## config.mk

```make
export PLATFORM = asap7
export DESIGN_NAME = dcache_write_buffer
export DESIGN_NICKNAME = d
export VERILOG_FILES = /design/src/rtl/dcache_write_buffer.sv
export SDC_FILE = /design/constraint.sdc
export NUM_CORES = 2
export LEC_CHECK = 0
export BUFFER_PORTS_ARGS = -buffer_cell BUFx4_ASAP7_75t_R
export CAP_MARGIN = 20
export CORE_AREA = 1 1 36.6 36.8
export CORNER = WC
export DETAILED_ROUTE_END_ITERATION = 10
export DIE_AREA = 0 0 37.6 37.8
export GPL_TIMING_DRIVEN = 0
export PLACE_DENSITY = 0.84
export SLEW_MARGIN = 15
export SYNTH_ARGS = -nofsm -noshare
export SYNTH_HDL_FRONTEND = slang
export SYNTH_SLANG_ARGS = --single-unit
```

## constraint.sdc

```tcl
# times in ps, capacitances in fF
create_clock -name clk -period 1475 [get_ports clk]
set_input_delay 147.5 -clock clk [delete_from_list [all_inputs] [get_ports clk]]
set_output_delay 147.5 -clock clk [all_outputs]
set_load 1 [all_outputs]
```

## src/rtl/dcache_write_buffer.sv

```systemverilog
// dcache_write_buffer
//   Posted-write line buffer between the d-cache memory port and the arbiter
//   d-port. Dirty evictions are absorbed into a small circular FIFO so the
//   cache sees a one-cycle write completion. Line reads that hit a buffered
//   entry are answered from the buffer. Line reads that miss go downstream
//   ahead of any pending drain. Buffered lines drain whenever the downstream
//   port is otherwise idle.
//
// Parameters
//   DEPTH         number of 256-bit entries (power of two, >= 2)
//
// Ports
//   clk, rst      clock; asynchronous active-low reset
//   mem_*         cache side: address/read/write/wdata in, rdata/resp out
//   pmem_*        arbiter side: address/read/write/wdata out, rdata/resp in
//   empty         nothing buffered and downstream FSM idle
//
// Optional build macro
//   DCACHE_WRITE_BUFFER_PERF_EN adds saturating counters read_hit_cnt,
//   full_stall_cnt and drain_cnt as extra outputs.
module dcache_write_buffer #(
    parameter int DEPTH = 2
) (
    input  logic         clk,
    input  logic         rst,
    input  logic [31:0]  mem_address,
    input  logic         mem_read,
    input  logic         mem_write,
    input  logic [255:0] mem_wdata,
    output logic [255:0] mem_rdata,
    output logic         mem_resp,
    output logic [31:0]  pmem_address,
    output logic         pmem_read,
    output logic         pmem_write,
    output logic [255:0] pmem_wdata,
    input  logic [255:0] pmem_rdata,
    input  logic         pmem_resp,
`ifdef DCACHE_WRITE_BUFFER_PERF_EN
    output logic [31:0]  read_hit_cnt,
    output logic [31:0]  full_stall_cnt,
    output logic [31:0]  drain_cnt,
`endif
    output logic         empty
);

    localparam int PW = (DEPTH > 1) ? $clog2(DEPTH) : 1;
    localparam int CW = $clog2(DEPTH + 1);

    localparam logic [1:0] S_IDLE  = 2'd0;
    localparam logic [1:0] S_READ  = 2'd1;
    localparam logic [1:0] S_DRAIN = 2'd2;

    logic [26:0]      tag_q  [DEPTH];
    logic [255:0]     line_q [DEPTH];
    logic [DEPTH-1:0] vld_q;
    logic [PW-1:0]    head_q, tail_q;
    logic [CW-1:0]    count_q;
    logic [1:0]       state_q;
    logic             rd_pend_q;
    logic [26:0]      rd_tag_q;

    logic [26:0]      req_tag;
    logic [DEPTH-1:0] hit_vec;
    logic             hit;
    logic [PW-1:0]    hit_idx;
    logic             unused_addr_lsb;

    assign req_tag         = mem_address[31:5];
    assign unused_addr_lsb = ^mem_address[4:0];

    for (genvar g = 0; g < DEPTH; g++) begin : g_match
        assign hit_vec[g] = vld_q[g] && (tag_q[g] == req_tag);
    end

    always_comb begin
        hit_idx = '0;
        for (int i = 0; i < DEPTH; i++)
            if (hit_vec[i]) hit_idx = PW'(i);
    end
    assign hit = |hit_vec;

    // The cycle carrying mem_resp still sees the previous request held high,
    // so it is ignored. A pending read miss also blocks new requests.
    logic req_ok, wr_req, rd_req, pop, head_busy, full;
    logic wr_coal, wr_alloc, full_stall, rd_hit, rd_miss;

    assign req_ok     = !mem_resp && !rd_pend_q;
    assign wr_req     = req_ok && mem_write;
    assign rd_req     = req_ok && mem_read && !mem_write;
    assign pop        = (state_q == S_DRAIN) && pmem_resp;
    // The head line is frozen while it is on the bus; a write to it waits
    // for the pop and then allocates a fresh entry.
    assign head_busy  = (state_q == S_DRAIN) && (hit_idx == head_q);
    assign full       = (count_q == CW'(DEPTH));
    assign wr_coal    = wr_req && hit && !head_busy;
    assign wr_alloc   = wr_req && !hit && !full;
    assign full_stall = wr_req && !hit && full;
    assign rd_hit     = rd_req && hit;
    assign rd_miss    = rd_req && !hit;

    always_ff @(posedge clk or negedge rst) begin
        if (!rst) begin
            for (int i = 0; i < DEPTH; i++) begin
                tag_q[i]  <= '0;
                line_q[i] <= '0;
            end
            vld_q     <= '0;
            head_q    <= '0;
            tail_q    <= '0;
            count_q   <= '0;
            state_q   <= S_IDLE;
            rd_pend_q <= 1'b0;
            rd_tag_q  <= '0;
            mem_rdata <= '0;
            mem_resp  <= 1'b0;
        end else begin
            mem_resp <= 1'b0;
            if (wr_coal) begin
                line_q[hit_idx] <= mem_wdata;
                mem_resp        <= 1'b1;
            end
            // Pop and allocate never touch the same slot: allocation needs a
            // free slot, pop needs an occupied one.
            if (pop) begin
                vld_q[head_q] <= 1'b0;
                head_q        <= head_q + PW'(1);
            end
            if (wr_alloc) begin
                tag_q[tail_q]  <= req_tag;
                line_q[tail_q] <= mem_wdata;
                vld_q[tail_q]  <= 1'b1;
                tail_q         <= tail_q + PW'(1);
                mem_resp       <= 1'b1;
            end
            count_q <= count_q + CW'(wr_alloc) - CW'(pop);

            if (rd_hit) begin
                mem_rdata <= line_q[hit_idx];
                mem_resp  <= 1'b1;
            end
            if (rd_miss) begin
                rd_pend_q <= 1'b1;
                rd_tag_q  <= req_tag;
            end

            case (state_q)
                S_IDLE: begin
                    if (rd_pend_q)         state_q <= S_READ;
                    else if (count_q != 0) state_q <= S_DRAIN;
                end
                S_READ: begin
                    if (pmem_resp) begin
                        mem_rdata <= pmem_rdata;
                        mem_resp  <= 1'b1;
                        rd_pend_q <= 1'b0;
                        state_q   <= S_IDLE;
                    end
                end
                S_DRAIN: begin
                    if (pmem_resp) state_q <= S_IDLE;
                end
                default: state_q <= S_IDLE;
            endcase
        end
    end

    always_comb begin
        pmem_read    = (state_q == S_READ);
        pmem_write   = (state_q == S_DRAIN);
        pmem_address = '0;
        pmem_wdata   = '0;
        if (state_q == S_READ) begin
            pmem_address = {rd_tag_q, 5'b0};
        end else if (state_q == S_DRAIN) begin
            pmem_address = {tag_q[head_q], 5'b0};
            pmem_wdata   = line_q[head_q];
        end
    end

    assign empty = (count_q == 0) && (state_q == S_IDLE);

`ifdef DCACHE_WRITE_BUFFER_PERF_EN
    always_ff @(posedge clk or negedge rst) begin
        if (!rst) begin
            read_hit_cnt   <= '0;
            full_stall_cnt <= '0;
            drain_cnt      <= '0;
        end else begin
            if (rd_hit && read_hit_cnt != '1)       read_hit_cnt   <= read_hit_cnt + 32'd1;
            if (full_stall && full_stall_cnt != '1) full_stall_cnt <= full_stall_cnt + 32'd1;
            if (pop && drain_cnt != '1)             drain_cnt      <= drain_cnt + 32'd1;
        end
    end
`endif

endmodule

```

Yosys cells after proc, flatten, opt, wreduce, memory -nomap -nowiden
Index checks and enable logic that the tools add are counted.

cells by class
  $add $sub $neg = 4
  reduce and logical (&&, ||, !) cells = 31
  order comparisons = 9
  bitwise logic cells = 6
  mux-type cells = 46
  eq/ne operators = 8

operators by type and width
  cell                                                count
  2-to-1 mux 256 bit                                  13
  bitwise mux 512 bit                                 2
  2-to-1 mux 512 bit                                  2
  demux 256 bit (select 1 bit)                        2
  2-to-1 mux 27 bit                                   4
  2-to-1 mux 32 bit                                   2
  bitwise mux 54 bit                                  1
  == test 27 bit                                      2
  demux 27 bit (select 1 bit)                         1
  logical AND 1 bit                                   19
  2-to-1 mux 1 bit                                    11
  2-to-1 mux 2 bit                                    5
  >= comparator 2 bit, second input constant          3
  zero test 1 bit                                     6
  NOT 1 -> 2 bit                                      3
  == test 2 bit, second input constant                2
  zero test 2 bit                                     2
  < comparator 1 x 2 -> 1 bit, second input constant  2
  < comparator 2 x 1 -> 1 bit, second input constant  2
  case mux 2 bit (2 select lines)                     1
  OR reduction 2 bit                                  2
  != test 3 bit, second input constant                1
  adder 1 bit, second input constant                  2
  adder 2 x 1 -> 2 bit                                1
  11 further kinds                                    13

storage, ports and cells
  output and inout port bits = 548
  bits in registers = 859

Longest topological paths before layout
  word-level depth = 12
  gate-level depth with buffers = 12
  depth with buffers taken out = 7

Worst setup path before layout
OpenSTA, ideal clock, no wires.

  path type = in2reg
  from = in mem_address[20]
  to = reg line_q[276] (netlist name)
  data arrival time = 678.4 ps
  setup slack = 759.8 ps
  library setup time = 36.8 ps
  stages = 12
  required time = 1438.2 ps
  path through = BUFx3 -> XNOR2x1 -> OR5x1 -> OR5x1 -> OA33x2 -> BUFx4f -> AND3x1 -> BUFx3 -> BUFx2 -> BUFx2 -> OR3x1 -> OAI21x1

between the ends
  longest elaborated chain between the ends = 12

ends and longest elaborated chain
  item                                                                                      RTL line  text
  from (decl)                                                                               26        input logic [31:0] mem_address,
  == test 27 bit                                                                            72        assign hit_vec[g] = vld_q[g] && (tag_q[g] == req_tag);
  logical AND 1 bit                                                                         72
  2-to-1 mux 1 bit                                                                          78        if (hit_vec[i]) hit_idx = PW'(i);
  NOT 1 -> 2 bit (not written as such)                                                      119       line_q[hit_idx] <= mem_wdata;
  >= comparator 2 bit (not written as such) or < comparator 2 x 1 -> 1 bit (tied branches)  119
  logical AND 1 bit (not written as such)                                                   119
  2-to-1 mux 256 bit (not written as such)                                                  119
  demux 256 bit (select 1 bit)                                                              119
  bitwise mux 512 bit                                                                       119
  2-to-1 mux 512 bit                                                                        118       if (wr_coal) begin
  bitwise mux 512 bit                                                                       130       line_q[tail_q] <= mem_wdata;
  2-to-1 mux 512 bit (*)                                                                    128       if (wr_alloc) begin
  to (signal, indexed assignment)                                                           119
  to (signal, indexed assignment)                                                           130
  to (decl)                                                                                 54        logic [255:0] line_q [DEPTH];

Every way passes the cells marked *; elsewhere a longest branch is shown, timed or not.
A chain may end at the register's enable or synchronous reset.

Worst setup path in the final report
  from = reg state_q[1]
  to = out pmem_wdata[189]

between the ends
  longest elaborated chain between the ends = 3

ends and longest elaborated chain
  item                    RTL line  text
  from (decl)             58        logic [1:0] state_q;
  from (signal assigned)  111       state_q <= S_IDLE;
  from (signal assigned)  148       if (rd_pend_q) state_q <= S_READ;
  from (signal assigned)  149       else if (count_q != 0) state_q <= S_DRAIN;
  == test 2 bit           174       end else if (state_q == S_DRAIN) begin
  2-to-1 mux 256 bit      174
  2-to-1 mux 256 bit (*)  172       if (state_q == S_READ) begin
  to (decl)               35        output logic [255:0] pmem_wdata,

Marked as above.

==> summary.txt <==
Outcome
  • Status: finished clean

Detailed routing
  • Post-route DRC violation count: 0
  • DR pass1 iterations: 5
  • Vias: 64,800
  • M4 wire length: 5360 µm
  • DRT antenna net count: 0
  • Average vias per placed instance: 8.09
  • WL M3: 11,900 µm
  • Wire per inst: 3.26 µm
  • M2 WL: 6760 µm
  • Routed WL: 26,100 µm
  • Initial DRC Count: 2,186

Power and ir drop
  • Gate power share: 0.519
  • Peak supply drop: 1550 µV
  • Power per cell area: 3540 nW/µm²
  • Flop pwr share: 0.353
  • Clock share of power: 0.128
  • Switch share: 0.384
  • Int Power: 0.00199 W
  • Psw: 0.00125 W
  • Leakage power: 10,400 nW

Global routing
  • Total global-route track usage: 0.212
  • Largest net degree at the start of global routing: 85
  • Vias in the first global route: 55,400
  • GRT overflow: 0
  • Global-route wire length before repair: 36,100 µm

Timing
  • Setup Skew: 18.1 ps
  • Final min period: 987 ps
  • Fmax: 1010 MHz
  • Final worst-path cycle share: 0.669
  • Worst Hold Slack: 20.1 ps
  • Max-slew violations: 0
  • Tightest Pin Transition: 214 ps
  • # setup viols final: 0
  • RSZ-0062 raised after global routing: no
  • Hold Vio Cnt, Final: 0
  • Slew margin rel.: 0.331
  • Setup TNS: 0 ps

Layout
  • Most frequent cells in the layout: BUFx4, DFFASRHQNx1, TIEHIx1
  • Synthesis-to-finish area growth: 24.9%
  • ANT cells: 0
  • Fill cells: 6,601
  • Fin nets: 8,185
  • Post-route cell area: 918 µm²
  • Commonest non-fill, non-tap cell in the layout: BUFx4
  • Share of cells above drive strength 1: 0.301
  • Cell Count, Final, Fillers Out: 8,007

Hold path
  • Hold/Removal Path Class: input port to async pin

Synthesis
  • Main combinational cell family by area after synthesis: simple AND/OR/NAND/NOR gates
  • Simple-Gate Fraction of Synth Area: 0.245
  • Mapped Cells: 5,640
  • Unique cell type count in the Yosys netlist: 38
  • Post-synthesis async set-or-reset flop share: 1.00
  • Seq cells post-synth: 859
  • Complex-gate fraction of the synthesized area: 0.177
  • Post-synthesis xor/xnor area fraction: 0.00934
  • Syn avg cell area: 0.130 µm²
  • Yosys warns: 1
  • Ys flop type: DFFASRHQNx1
  • Register area share after synthesis: 0.443
  • Adder-Cell Fraction of Synth Area: 0
  • Area of the mapped netlist: 735 µm²

Placement
  • Gpl congestion: 0.683
  • Dpl hpwl: 20,800 µm
  • DP Area: 897 µm²
  • Placed instance count: 7,915
  • IO Port Bufs: 1,070

Floorplanning
  • Boundary Pins: 1,097
  • Die Y: 37.8 µm
  • Die area: 1420 µm²
  • # rows: 132
  • Core Footprint: 1270 µm²
  • Die Span X: 37.6 µm
  • Initial Util: 0.580

CTS
  • CTS tree: built
  • CTS clk-pin slew, worst paths: 24 ps
  • CTS buffer count: 49
  • Longest Clk Path Bufs: 3
  • Clock root buffer: BUFx8
  • Post-CTS setup buffers: 0
  • H-Tree Depth: 2
  • Skew-Pair Late Insertion Delay: 158 ps
  • Clk sinks: 859

Critical path
  • CP arrival: 840 ps
  • Worst r2r path cells: 10
  • Critical Path RT: 1328 ps
  • Crit Path Max Fanout: 10
  • Worst Path Class, Setup: register to primary output
  • CP endpoint kind: primary output
  • Type of origin of the critical path: register

Flow run
  • Max-cap violations: 0
==> what timing repair did <==
action	in CTS	in global routing
resized for setup	0	0
endpoints found under the hold margin	33	0
hold buffers	1	0
==> kinds of logic after synthesis <==
group                     Yosys count
and+or+nand+nor                  2002
AOI/OAI and AO/OA                1193
xor gates and xnor gates           42
other                               2
DFF                               859
buffers and inverters            1542
==> routing by layer <==
layer / GRT usage / up-vias / part of all wire
M1: - / 21700 / -
M2: 0.451 / 34100 / 0.26
M3: 0.408 / 7704 / 0.46
M4: 0.105 / 1240 / 0.21
M5: 0.0882 / 56 / 0.073
M6: 0.00218 / 14 / 0.0030
M7: 0.000930 / - / 0.00065
==> final timing paths <==
path / slack [ps] / from / endpoint
worst max-delay path: 488 / state_q[1]$_DFFE_PN0P_ / pmem_wdata[189]
worst min-delay path: 20 / rst / mem_rdata[232]$_DFF_PN0_
worst max register to register: 634 / state_q[0]$_DFFE_PN0P_ / mem_rdata[135]$_DFF_PN0_
worst min register to register: 81 / mem_rdata[75]$_DFF_PN0_ / mem_rdata[75]$_DFF_PN0_
max in group asynchronous: 1071 / rst / line_q[39]$_DFF_PN0_
min in group clk: 24 / mem_address[24] / rd_tag_q[19]$_DFFE_PN0P_
==> layout make-up <==
class	count	area [µm²]	area share
flip-flops and latches	859	326	0.355
multi-input cells	3237	317	0.345
repair buffers	1083	115	0.125
plain buffers	760	58.0	0.0632
tie cells	864	37.8	0.0412
inverters	782	34.2	0.0373
clock buffers	76	19.5	0.0212
well taps	331	9.65	0.0105
clock inverters	15	1.39	0.00151
==> worst max-delay path, cell delays in order (launching register included) <==
cell         delay, ps
DFFASRHQNx1         80
BUFx2               51
INVx1               29
NAND2x1            102
INVx1              101
BUFx2               83
BUFx2               66
OA211x2             78
BUFx2               38
BUFx4               39
==> Yosys cell counts, types with 3 or more instances <==
cell / number / area share
NOR2x1: 330 / 0.039
OA21x2: 32 / 0.0044
AND3x1: 769 / 0.092
INVx1: 782 / 0.047
AO22x1: 4 / 0.00071
AO21x1: 342 / 0.041
OR4x1: 271 / 0.038
XOR2x2: 3 / 0.00065
NOR3x1: 3 / 0.00065
AND4x1: 7 / 0.00097
BUFx6f: 13 / 0.0026
XNOR2x1: 9 / 0.0021
BUFx12f: 3 / 0.0011
BUFx4f: 12 / 0.0019
OR2x2: 3 / 0.00036
BUFx3: 35 / 0.0042
OAI21x1: 509 / 0.081
AO221x1: 6 / 0.0012
BUFx2: 696 / 0.069
XNOR2x2: 30 / 0.0065
OR3x1: 262 / 0.031
DFFASRHQNx1: 859 / 0.44
AOI21x1: 6 / 0.00095
OR5x1: 13 / 0.0021
NAND2x1: 293 / 0.035
OA211x2: 258 / 0.041
AND2x2: 47 / 0.0056
OAI22x1: 33 / 0.0065
==> registers in the layout, indices dropped and copies added (netlist names) <==
register	flops
rd_pend_q	1
rd_tag_q	27
mem_resp	1
line_q	512
tag_q	54
count_q	2
head_q	1
state_q	2
vld_q	2
mem_rdata	256
tail_q	1
==> power groups by stage <==
stage | registers (W) | clock network, W | logic (W)
after floorplan | 0.00111 | 0 | 0.00116
after global placement | 0.00115 | 0 | 0.00164
after detailed placement | 0.00115 | 0 | 0.00166
after CTS | 0.00114 | 0.000413 | 0.00167
after global routing | 0.00116 | 0.000430 | 0.00174
final | 0.00115 | 0.000417 | 0.00169
==> metrics by stage <==
stage / total power [W] / worst slack [ps] / util
after floorplan: 0.00227 / 760 / -
after global placement: 0.00279 / -136 / 0.704
after detailed placement: 0.00281 / 608 / 0.708
after CTS: 0.00322 / 474 / 0.725
after global routing: 0.00333 / 450 / 0.725
final: 0.00325 / 488 / 0.725
No activity file was read; power rests on OpenSTA's default activity.
